==> config.mk <==
export PLATFORM = asap7
export DESIGN_NAME = reg_access_ctrl_flat
export DESIGN_NICKNAME = d
export VERILOG_FILES = /design/src/rtl/reg_access_pkg.sv /design/src/rtl/reg_access_if.sv /design/src/rtl/reg_access_halt_timer.sv /design/src/rtl/reg_access_ctrl.sv /design/src/flat_wrapper.sv
export SDC_FILE = /design/constraint.sdc
export NUM_CORES = 1
export LEC_CHECK = 0
export BUFFER_PORTS_ARGS = -buffer_cell BUFx2_ASAP7_75t_R
export CAP_MARGIN = 40
export CORE_MARGIN = 1
export CORE_UTILIZATION = 57
export CORNER = TC
export DETAILED_ROUTE_END_ITERATION = 16
export PLACE_DENSITY_LB_ADDON = 0.05
export SLEW_MARGIN = 20
export SYNTH_ARGS = -nofsm -noshare
export SYNTH_HDL_FRONTEND = slang
export SYNTH_SLANG_ARGS = --single-unit
==> constraint.sdc <==
# times in ps, capacitances in fF
create_clock -name clk_Regs -period 370 [get_ports clk_Regs]
set_input_delay 37 -clock clk_Regs [delete_from_list [all_inputs] [get_ports clk_Regs]]
set_output_delay 37 -clock clk_Regs [all_outputs]
set_load 3 [all_outputs]
==> src/rtl/reg_access_pkg.sv <==
// Shared widths and FSM encoding for the debug register-access controller.
package reg_access_pkg;

    localparam int XLEN = 32;
    localparam int AW   = 5;

    typedef enum logic [1:0] {
        S_IDLE      = 2'd0,
        S_HALT_WAIT = 2'd1,
        S_ACCESS    = 2'd2,
        S_RESP      = 2'd3
    } state_t;

endpackage

==> src/rtl/reg_access_if.sv <==
// Command/response channel between the debug transport (master) and the
// register-access controller (slave).
interface reg_access_if;
    import reg_access_pkg::*;

    logic            cmd_valid;
    logic            cmd_ready;
    logic            cmd_write;
    logic [AW-1:0]   cmd_addr;
    logic [XLEN-1:0] cmd_data;
    logic [AW-1:0]   cmd_count;
    logic            rsp_valid;
    logic            rsp_ready;
    logic [XLEN-1:0] rsp_data;
    logic            rsp_err;

    modport master (
        output cmd_valid, cmd_write, cmd_addr, cmd_data, cmd_count, rsp_ready,
        input  cmd_ready, rsp_valid, rsp_data, rsp_err
    );

    modport slave (
        input  cmd_valid, cmd_write, cmd_addr, cmd_data, cmd_count, rsp_ready,
        output cmd_ready, rsp_valid, rsp_data, rsp_err
    );

endinterface

==> src/rtl/reg_access_halt_timer.sv <==
// Halt-wait timer: counts enabled cycles from zero and flags when the count
// reaches HALT_TIMEOUT-1. Saturates there until cleared.
module reg_access_halt_timer #(
    parameter int HALT_TIMEOUT = 64
) (
    input  logic clk,
    input  logic rst,
    input  logic clr,
    input  logic en,
    output logic expired
);

    localparam int CW = $clog2(HALT_TIMEOUT);

    logic [CW-1:0] count;

    assign expired = (count == CW'(HALT_TIMEOUT - 1));

    // Count while enabled; clear restarts from zero for the next halt attempt.
    always_ff @(posedge clk) begin
        if (rst || clr) begin
            count <= '0;
        end else if (en && !expired) begin
            count <= count + CW'(1);
        end
    end

endmodule

==> src/rtl/reg_access_ctrl.sv <==
// Debug-side register file initiator. Takes one read/write command, halts the
// core, performs a single regfile access, then returns a response.
// Optional feature macro: REG_ACCESS_BURST_EN (repeat the access over
// consecutive registers using cmd_count, one response per access).
module reg_access_ctrl
    import reg_access_pkg::*;
#(
    parameter int HALT_TIMEOUT = 64
) (
    input  logic            clk_Regs,
    input  logic            rst_Regs,
    reg_access_if.slave     bus,
    output logic            halt_req,
    input  logic            halted,
    output logic            Reg_Write,
    output logic [AW-1:0]   W_Addr,
    output logic [XLEN-1:0] W_Data,
    output logic [AW-1:0]   R_Addr_A,
    input  logic [XLEN-1:0] R_Data_A
);

    state_t          state;
    state_t          next_state;

    logic            op_write;
    logic [AW-1:0]   op_addr;
    logic [XLEN-1:0] op_data;
    logic [XLEN-1:0] rsp_data_q;
    logic            rsp_err_q;

    logic            timer_expired;
    logic            burst_more;
    logic            burst_overflow;
    logic [AW-1:0]   access_addr;

`ifdef REG_ACCESS_BURST_EN
    logic [AW-1:0]   op_count;

    // Another access follows only if accesses remain and the address can
    // still advance; at x31 the burst stops and that response is flagged.
    assign burst_more     = (op_count != '0) && (op_addr != '1);
    assign burst_overflow = (op_count != '0) && (op_addr == '1);
`else
    assign burst_more     = 1'b0;
    assign burst_overflow = 1'b0;
`endif

    // Address for the upcoming access: the next register when a burst
    // continues straight from RESP, otherwise the latched command address.
    assign access_addr = (state == S_RESP) ? (op_addr + AW'(1)) : op_addr;

    reg_access_halt_timer #(
        .HALT_TIMEOUT (HALT_TIMEOUT)
    ) u_halt_timer (
        .clk     (clk_Regs),
        .rst     (rst_Regs),
        .clr     (state != S_HALT_WAIT),
        .en      (state == S_HALT_WAIT),
        .expired (timer_expired)
    );

    // State register.
    always_ff @(posedge clk_Regs) begin
        if (rst_Regs) begin
            state <= S_IDLE;
        end else begin
            state <= next_state;
        end
    end

    // Next-state logic. halted wins over the timeout on the final wait cycle.
    always_comb begin
        next_state = state;
        case (state)
            S_IDLE: begin
                if (bus.cmd_valid) next_state = S_HALT_WAIT;
            end
            S_HALT_WAIT: begin
                if (halted)             next_state = S_ACCESS;
                else if (timer_expired) next_state = S_RESP;
            end
            S_ACCESS: begin
                next_state = S_RESP;
            end
            S_RESP: begin
                if (bus.rsp_ready) next_state = burst_more ? S_ACCESS : S_IDLE;
            end
            default: next_state = S_IDLE;
        endcase
    end

    // Moore outputs. Writes to x0 are suppressed here and reported as errors.
    always_comb begin
        bus.cmd_ready = (state == S_IDLE);
        bus.rsp_valid = (state == S_RESP);
        halt_req      = (state != S_IDLE);
        Reg_Write     = (state == S_ACCESS) && op_write && (op_addr != '0);
    end

    assign bus.rsp_data = rsp_data_q;
    assign bus.rsp_err  = rsp_err_q;

    // Command latch and response capture.
    always_ff @(posedge clk_Regs) begin
        if (rst_Regs) begin
            op_write   <= 1'b0;
            op_addr    <= '0;
            op_data    <= '0;
            rsp_data_q <= '0;
            rsp_err_q  <= 1'b0;
`ifdef REG_ACCESS_BURST_EN
            op_count   <= '0;
`endif
        end else begin
            case (state)
                S_IDLE: begin
                    if (bus.cmd_valid) begin
                        op_write <= bus.cmd_write;
                        op_addr  <= bus.cmd_addr;
                        op_data  <= bus.cmd_data;
`ifdef REG_ACCESS_BURST_EN
                        op_count <= bus.cmd_count;
`endif
                    end
                end
                S_HALT_WAIT: begin
                    if (!halted && timer_expired) begin
                        rsp_data_q <= '0;
                        rsp_err_q  <= 1'b1;
`ifdef REG_ACCESS_BURST_EN
                        // A timed-out command never continues as a burst.
                        op_count   <= '0;
`endif
                    end
                end
                S_ACCESS: begin
                    if (op_write) begin
                        rsp_data_q <= '0;
                        rsp_err_q  <= (op_addr == '0) || burst_overflow;
                    end else begin
                        rsp_data_q <= R_Data_A;
                        rsp_err_q  <= burst_overflow;
                    end
                end
                S_RESP: begin
                    if (bus.rsp_ready) begin
                        rsp_data_q <= '0;
                        rsp_err_q  <= 1'b0;
`ifdef REG_ACCESS_BURST_EN
                        if (burst_more) begin
                            op_addr  <= op_addr + AW'(1);
                            op_count <= op_count - AW'(1);
                        end
`endif
                    end
                end
                default: ;
            endcase
        end
    end

    // Regfile address/data registers change only when an access begins, so
    // they hold their last value between accesses.
    always_ff @(posedge clk_Regs) begin
        if (rst_Regs) begin
            W_Addr   <= '0;
            W_Data   <= '0;
            R_Addr_A <= '0;
        end else if (next_state == S_ACCESS && state != S_ACCESS) begin
            if (op_write) begin
                W_Addr <= access_addr;
                W_Data <= op_data;
            end else begin
                R_Addr_A <= access_addr;
            end
        end
    end

endmodule
==> src/flat_wrapper.sv <==
// flat-port wrapper written by rule: the top's interface ports become plain ports
module reg_access_ctrl_flat import reg_access_pkg::*;
#(
    parameter int HALT_TIMEOUT = 64
)
  (clk_Regs, rst_Regs, halt_req, halted, Reg_Write, W_Addr, W_Data, R_Addr_A, R_Data_A, bus_cmd_valid, bus_cmd_write, bus_cmd_addr, bus_cmd_data, bus_cmd_count, bus_rsp_ready, bus_cmd_ready, bus_rsp_valid, bus_rsp_data, bus_rsp_err);
  reg_access_if bus_i ();
  input  logic clk_Regs;
  input  logic rst_Regs;
  output logic halt_req;
  input  logic halted;
  output logic Reg_Write;
  output logic [AW-1:0] W_Addr;
  output logic [XLEN-1:0] W_Data;
  output logic [AW-1:0] R_Addr_A;
  input  logic [XLEN-1:0] R_Data_A;
  input wire logic [$bits(bus_i.cmd_valid)-1:0] bus_cmd_valid;
  input wire logic [$bits(bus_i.cmd_write)-1:0] bus_cmd_write;
  input wire logic [$bits(bus_i.cmd_addr)-1:0] bus_cmd_addr;
  input wire logic [$bits(bus_i.cmd_data)-1:0] bus_cmd_data;
  input wire logic [$bits(bus_i.cmd_count)-1:0] bus_cmd_count;
  input wire logic [$bits(bus_i.rsp_ready)-1:0] bus_rsp_ready;
  output wire logic [$bits(bus_i.cmd_ready)-1:0] bus_cmd_ready;
  output wire logic [$bits(bus_i.rsp_valid)-1:0] bus_rsp_valid;
  output wire logic [$bits(bus_i.rsp_data)-1:0] bus_rsp_data;
  output wire logic [$bits(bus_i.rsp_err)-1:0] bus_rsp_err;
  assign bus_i.cmd_valid = bus_cmd_valid;
  assign bus_i.cmd_write = bus_cmd_write;
  assign bus_i.cmd_addr = bus_cmd_addr;
  assign bus_i.cmd_data = bus_cmd_data;
  assign bus_i.cmd_count = bus_cmd_count;
  assign bus_i.rsp_ready = bus_rsp_ready;
  assign bus_cmd_ready = bus_i.cmd_ready;
  assign bus_rsp_valid = bus_i.rsp_valid;
  assign bus_rsp_data = bus_i.rsp_data;
  assign bus_rsp_err = bus_i.rsp_err;
  reg_access_ctrl #(.HALT_TIMEOUT(HALT_TIMEOUT)) u_core (.clk_Regs(clk_Regs), .rst_Regs(rst_Regs), .bus(bus_i), .halt_req(halt_req), .halted(halted), .Reg_Write(Reg_Write), .W_Addr(W_Addr), .W_Data(W_Data), .R_Addr_A(R_Addr_A), .R_Data_A(R_Data_A));
endmodule
==> results.yml, run 1 <==
cells_and_area:
  syn_to_final_growth_pct: 36.3
  utilization_pct: 79.8
  antenna_cells: 0
  final_layout_size_suffix_gt1_share_pct: 50.4
  fin_nets: 862
routing:
  route.m3.wl_um: 759
  wire_per_inst_um: 1.81
  num_vias: 5645
  drc: 0
  drtIter0Drc: 101
  drtAntennaViolNets: 0
  wl_m4_um: 197
  viasPerCell: 6.45
  wirelength_mm: 1.58
  drtPass1Iterations: 4
  m2Wirelength_um: 555
worst_setup_path:
  crit_slowest_cell: "DFFHQNx1"
  reg2reg_from: "u_core.state[1]"
  crit_path_end_kind: "primary output"
  crit_fanout: 23
  critPathRequiredTime_ps: 333
  crit_chain: "AND2x2 -> INVx1 -> BUFx2"
  startpoint_type: "flop"
  path_class: "flop to primary output"
  max_stage_delay_ps: 97
  crit_arrival_ps: 296
  worst_path_dominant_cell_family: "flip-flops"
  critical_path_buf_inv_count: 2
  crit_path_start: "u_core.state[1]"
clock_tree:
  cts.repair.resized: 0
  cts_root_buf: "BUFx4"
  insertion_delay_ps: 82
  cts_made_buffers: 17
  holdBufCountCts: 107
  cts.sinks: 121
  postCtsSetupBuffers: 0
  clk_path_buf_depth: 2
  clk_pin_slew_ps: 14
  cts_tree: "built"
  cts_htree_levels: 4
pwr:
  vdd_drop_max_mv: 8.31
  p_leak_nw: 89.0
  p_per_area_mw_per_mm2: 10900
  p_total_mw: 1.03
synth:
  synthTopCellsByArea: "DFFHQNx1 (51%), OA211x2 (13%), INVx1 (7.8%), AO32x1 (5.4%), AO21x1 (5.3%)"
  netlist_top_cells_count: "INVx1 (124), DFFHQNx1 (121), OA211x2 (77), AO21x1 (42), NAND2x1 (38)"
  postSynthCellCount: 526
  avgSynthCellArea_sq_um: 0.132
  netlist_area_sq_um: 69.3
  seq_area_frac_synth_pct: 50.9
  ys_types: 28
  synth_top_area_share_pct: 50.9
  synth_most_common_cell: "INVx1"
  ys_ff_latch: 121
  ys.flop_type: "DFFHQNx1"
  synth-async-reset-ratio_pct: 0
  yosysWarnings: 1
  syn_nets: 606
  yosys.area.top_type: "DFFHQNx1"
die:
  fp.dieH_um: 13.0
  design.core.area_sq_um: 118
  io-pin-count: 159
  dieArea_sq_um: 170
  die_w_um: 13.0
  row_count: 40
  start_util_pct: 58.5
global_routing:
  grt_start_max_net_pins: 75
  grt.overflow.total: 0
  grt_pass1_vias: 5444
  grt_pass1_wl_mm: 2.53
  grt.total_usage_pct: 11.6
sta:
  rsz0062_at_grt: "false"
  slew_headroom_pct: 52.0
  max_freq_ghz: 3.00
  tightest_slew_ps: 154
  period_needed_ps: 333
  slew_violations: 0
  finalHoldViolations: 0
  setup_viol: 0
  timing.final.crit_share_pct: 90.1
  fin_setup_tns_ps: 0
  fin_skew_ps: 4.60
worst_hold_path:
  min_from: "bus_cmd_data[22]"
  hold_path_class: "input port to flop"
run_status:
  status: "completed"
placed_design:
  gp_congestion: 0.533
  dp_hpwl_um: 956
  place.port_buffers: 153
run:
  maxCapViolCount: 0
[flip-flops by register name (all words and copies together), names as in the netlist, 2 cells and up]
register and count:
u_core.R_Addr_A 5, u_core.W_Addr 5, u_core.W_Data 32, u_core.bus.rsp_data 32
u_core.op_addr 5, u_core.op_data 32, u_core.state 2, u_core.u_halt_timer.count 6
[logic make-up (layout without fill, tap and decap cells)]
logic type                after synthesis  count (layout)  share of synthesized area, %
DFF                                   121             121                          50.9
xor gates and xnor gates                1               1                         0.231
and+or+nand+nor                        75              75                          10.1
AOI/OAI and AO/OA                     163             163                          26.1
buffers and inverters                 166             435                          12.6
[final timing paths]
check | cells past startpoint | end | slack [ps]
worst min-delay path | 3 | u_core.op_data[22] | 4
worst max register to register | 4 | u_core.bus.rsp_data[21] | 60
worst max-delay path | 3 | halt_req | 37
worst min register to register | 1 | u_core.R_Addr_A[2] | 58
[metrics by stage]
step,cells,hold WS (ps),cell area (sq um),setup slack [ps]
floorplan,526,44.0,69.3,134
global placement,727,58.9,80.4,77.2
detailed placement,727,59.2,80.4,73.9
CTS,866,0.638,93.8,37.9
global route,875,0.0227,94.5,25.4
finish,875,4.38,94.5,36.8
[worst register-to-register path: stages, from the launching register on]
cell	delay, ps
DFFHQNx1	97
INVx1	49
OR3x1	39
OA22x2	61
AO32x1	55
[layer usage]
metal | up-vias | track usage (%) | share of wire, %
M6 | 0 | 0 | 0
M5 | 0 | 4.28 | 4.2
M7 | - | 0 | 0
M2 | 2864 | 24.3 | 35
M3 | 406 | 22.9 | 48
M1 | 2291 | - | -
M4 | 84 | 5.60 | 12
[where the power goes]
| part | total, mW | switching (mW) | internal [mW] |
|---|---|---|---|
| Sequential | 0.436 | 0.0135 | 0.423 |
| Clock | 0.449 | 0.152 | 0.297 |
| Combinational | 0.142 | 0.0678 | 0.0742 |
[placed cells by master (no fill, tap or decap), types with 5 or more instances in the layout]
cell type	netlist	layout
OA211x2	77	77
OR3x1	5	5
DFFHQNx1	121	121
NOR2x1	9	9
BUFx4f	0	6
BUFx2	35	271
BUFx3	4	9
INVx1	124	123
AO21x1	42	42
AO32x1	32	32
NAND2x1	38	38
BUFx10	0	20
[cell type report]
cell class	instances	area, sq um
Sequential cell	121	35.3
Multi-Input combinational cell	239	25.3
Fill cell	521	23.9
Timing Repair Buffer	279	20.5
Clock buffer	30	5.47
Inverter	124	5.44
Tap cell	80	2.33
Clock inverter	2	0.146
(Power assumes the default switching activity.)
==> run 2: changes to the inputs <==
- ABC_AREA: default -> 1
- CORE_UTILIZATION: 57 -> 58
==> results.yml, run 2 <==
synth:
  netlist_top_cells_count: "INVx1 (125), DFFHQNx1 (121), AOI21x1 (96), AO21x1 (46), OAI21x1 (39)"
  syn_nets: 690
  ys.flop_type: "DFFHQNx1"
  synth_most_common_cell: "INVx1"
  ys_types: 30
  avgSynthCellArea_sq_um: 0.131
  synth-async-reset-ratio_pct: 0
  yosysWarnings: 1
  synth_top_area_share_pct: 44.3
  yosys.area.top_type: "DFFHQNx1"
  ys_ff_latch: 121
  netlist_area_sq_um: 79.7
  synthTopCellsByArea: "DFFHQNx1 (44%), AOI21x1 (14%), INVx1 (6.9%), OAI21x1 (5.7%), AO21x1 (5.0%)"
  postSynthCellCount: 610
  seq_area_frac_synth_pct: 44.3
routing:
  drc: 0
  drtPass1Iterations: 4
  drtIter0Drc: 73
  num_vias: 6028
  viasPerCell: 6.32
  drtAntennaViolNets: 0
  wire_per_inst_um: 1.64
  wirelength_mm: 1.56
clock_tree:
  clk_pin_slew_ps: 14
  cts_made_buffers: 17
  cts_root_buf: "BUFx4"
  cts.sinks: 121
  cts_htree_levels: 4
  cts.repair.resized: 0
  insertion_delay_ps: 82
  clk_path_buf_depth: 2
  cts_tree: "built"
die:
  row_count: 43
  dieArea_sq_um: 188
  start_util_pct: 58.9
  die_w_um: 13.7
  design.core.area_sq_um: 135
  fp.dieH_um: 13.7
  io-pin-count: 159
pwr:
  p_per_area_mw_per_mm2: 10400
  p_leak_nw: 95.8
  vdd_drop_max_mv: 5.21
  p_total_mw: 1.07
worst_hold_path:
  hold_depth: 3
  hold_path_class: "input port to flop"
  min_from: "bus_cmd_data[25]"
  hold_end: "u_core.op_data[25]"
sta:
  fin_skew_ps: 5.04
  setup_viol: 0
  rsz0062_at_grt: "false"
  max_freq_ghz: 3.28
  period_needed_ps: 305
  timing.final.crit_share_pct: 82.4
  slew_violations: 0
  finalHoldViolations: 0
  slew_headroom_pct: 52.0
  fin_setup_tns_ps: 0
  tightest_slew_ps: 154
  setup_ws_ps: 65.1
global_routing:
  grt.overflow.total: 0
  grt_start_max_net_pins: 51
  grt_pass1_vias: 5858
  grt.total_usage_pct: 10.2
  grt_pass1_wl_mm: 2.55
worst_setup_path:
  crit_fanout: 9
  reg2reg_from: "u_core.state[1]"
  startpoint_type: "flop"
  crit_path_end_kind: "primary output"
  r2r_cells: 5
  crit_arrival_ps: 268
  critPathRequiredTime_ps: 333
  r2r_setup_slack_ps: 77
  path_class: "flop to primary output"
  r2r-end: "u_core.op_data[4]"
run_status:
  status: "completed"
cells_and_area:
  antenna_cells: 0
  fin_nets: 935
  fin_area_sq_um: 103
  syn_to_final_growth_pct: 29.5
  fill_cells: 676
  layout_common_cells: "BUFx2 (260), INVx1 (125), DFFHQNx1 (121), AOI21x1 (96), AO21x1 (46)"
  utilization_pct: 76.2
  final_layout_size_suffix_gt1_share_pct: 42.7
  layout_commonest_cell: "BUFx2"
run:
  maxCapViolCount: 0
placed_design:
  place_ws_ps: 74.3
  dp_hpwl_mm: 1.05
  gp_congestion: 0.552
  place.port_buffers: 153
  placedInstanceArea_sq_um: 89.7
## run 2: cell types whose count changed in the layout (fill, tap and decap cells not counted), sizes merged, moves of 7 or more
cell | previous run | this run
NAND2 | 38 | 22
OA21 | 2 | 34
INV | 126 | 133
OAI21 | 0 | 39
AO32 | 32 | 0
BUF | 309 | 298
AOI21 | 3 | 96
OA211 | 77 | 16
OR3 | 6 | 33
## run 2: timing repair
item | CTS | global route
hold buffers | 98 | 6
setup endpoints to repair | 0 | 0
setup buffers | 0 | 0
endpoints found under the hold margin | 72 | 6
## run 2: worst max path at each step
stage                                       from                       to  slack, ps  cells after the start
global route                     u_core.state[1]                Reg_Write         53                      3
CTS                              u_core.state[1]                Reg_Write         62                      3
floorplan           u_core.u_halt_timer.count[0]  u_core.bus.rsp_data[10]        139                      7
finish                           u_core.state[1]                Reg_Write         65                      3
detailed placement               u_core.state[1]        u_core.op_data[1]         74                      5
global placement                 u_core.state[1]        u_core.op_data[1]         77                      5
## run 2: per-layer routing
metal	share of wire [%]	GRT usage [%]	vias to the layer above	wire length, um
M2	36	20.5	3127	565
M5	4.7	4.41	0	73
M4	9.3	4.18	103	146
M6	0	0	0	0
M1	-	-	2448	-
M7	0	0	-	0
M3	50	20.9	350	777
## run 2: area by class of cell
cell class,count,area [sq um],share of cell area [%]
inverters,131,5.89,5.70
clock inverters,2,0.146,0.141
clock buffers,30,5.55,5.38
flip-flops and latches,121,35.3,34.2
well taps,86,2.51,2.43
repair buffers,268,20.2,19.5
multi-input cells,316,33.7,32.6
## run 2: kinds of logic after synthesis
group	count (synthesis)	share of synthesized area [%]
AO/OA/AOI/OAI	232	31.7
buffers and inverters	173	13.5
flip-flops	121	44.3
AND/OR/NAND/NOR	80	9.79
XOR/XNOR	4	0.805
## run 2: report_power, final
group	total [mW]	switching, mW	internal, mW
combinational	0.170	0.0933	0.0763
sequential	0.443	0.0187	0.425
clock	0.458	0.153	0.305
total	1.07	0.265	0.806
## run 2: per-stage QoR
step	hold WS, ps	std cells
after floorplan	47.8	610
after global placement	54.3	817
after detailed placement	55.2	817
after CTS	1.99	947
after global routing	0.0678	954
final	4.64	954
## run 2: worst max-delay path, stage by stage (launching register included)
cell and delay [ps]:
DFFHQNx1 96, NOR2x1 39, AND3x1 27, BUFx2 24
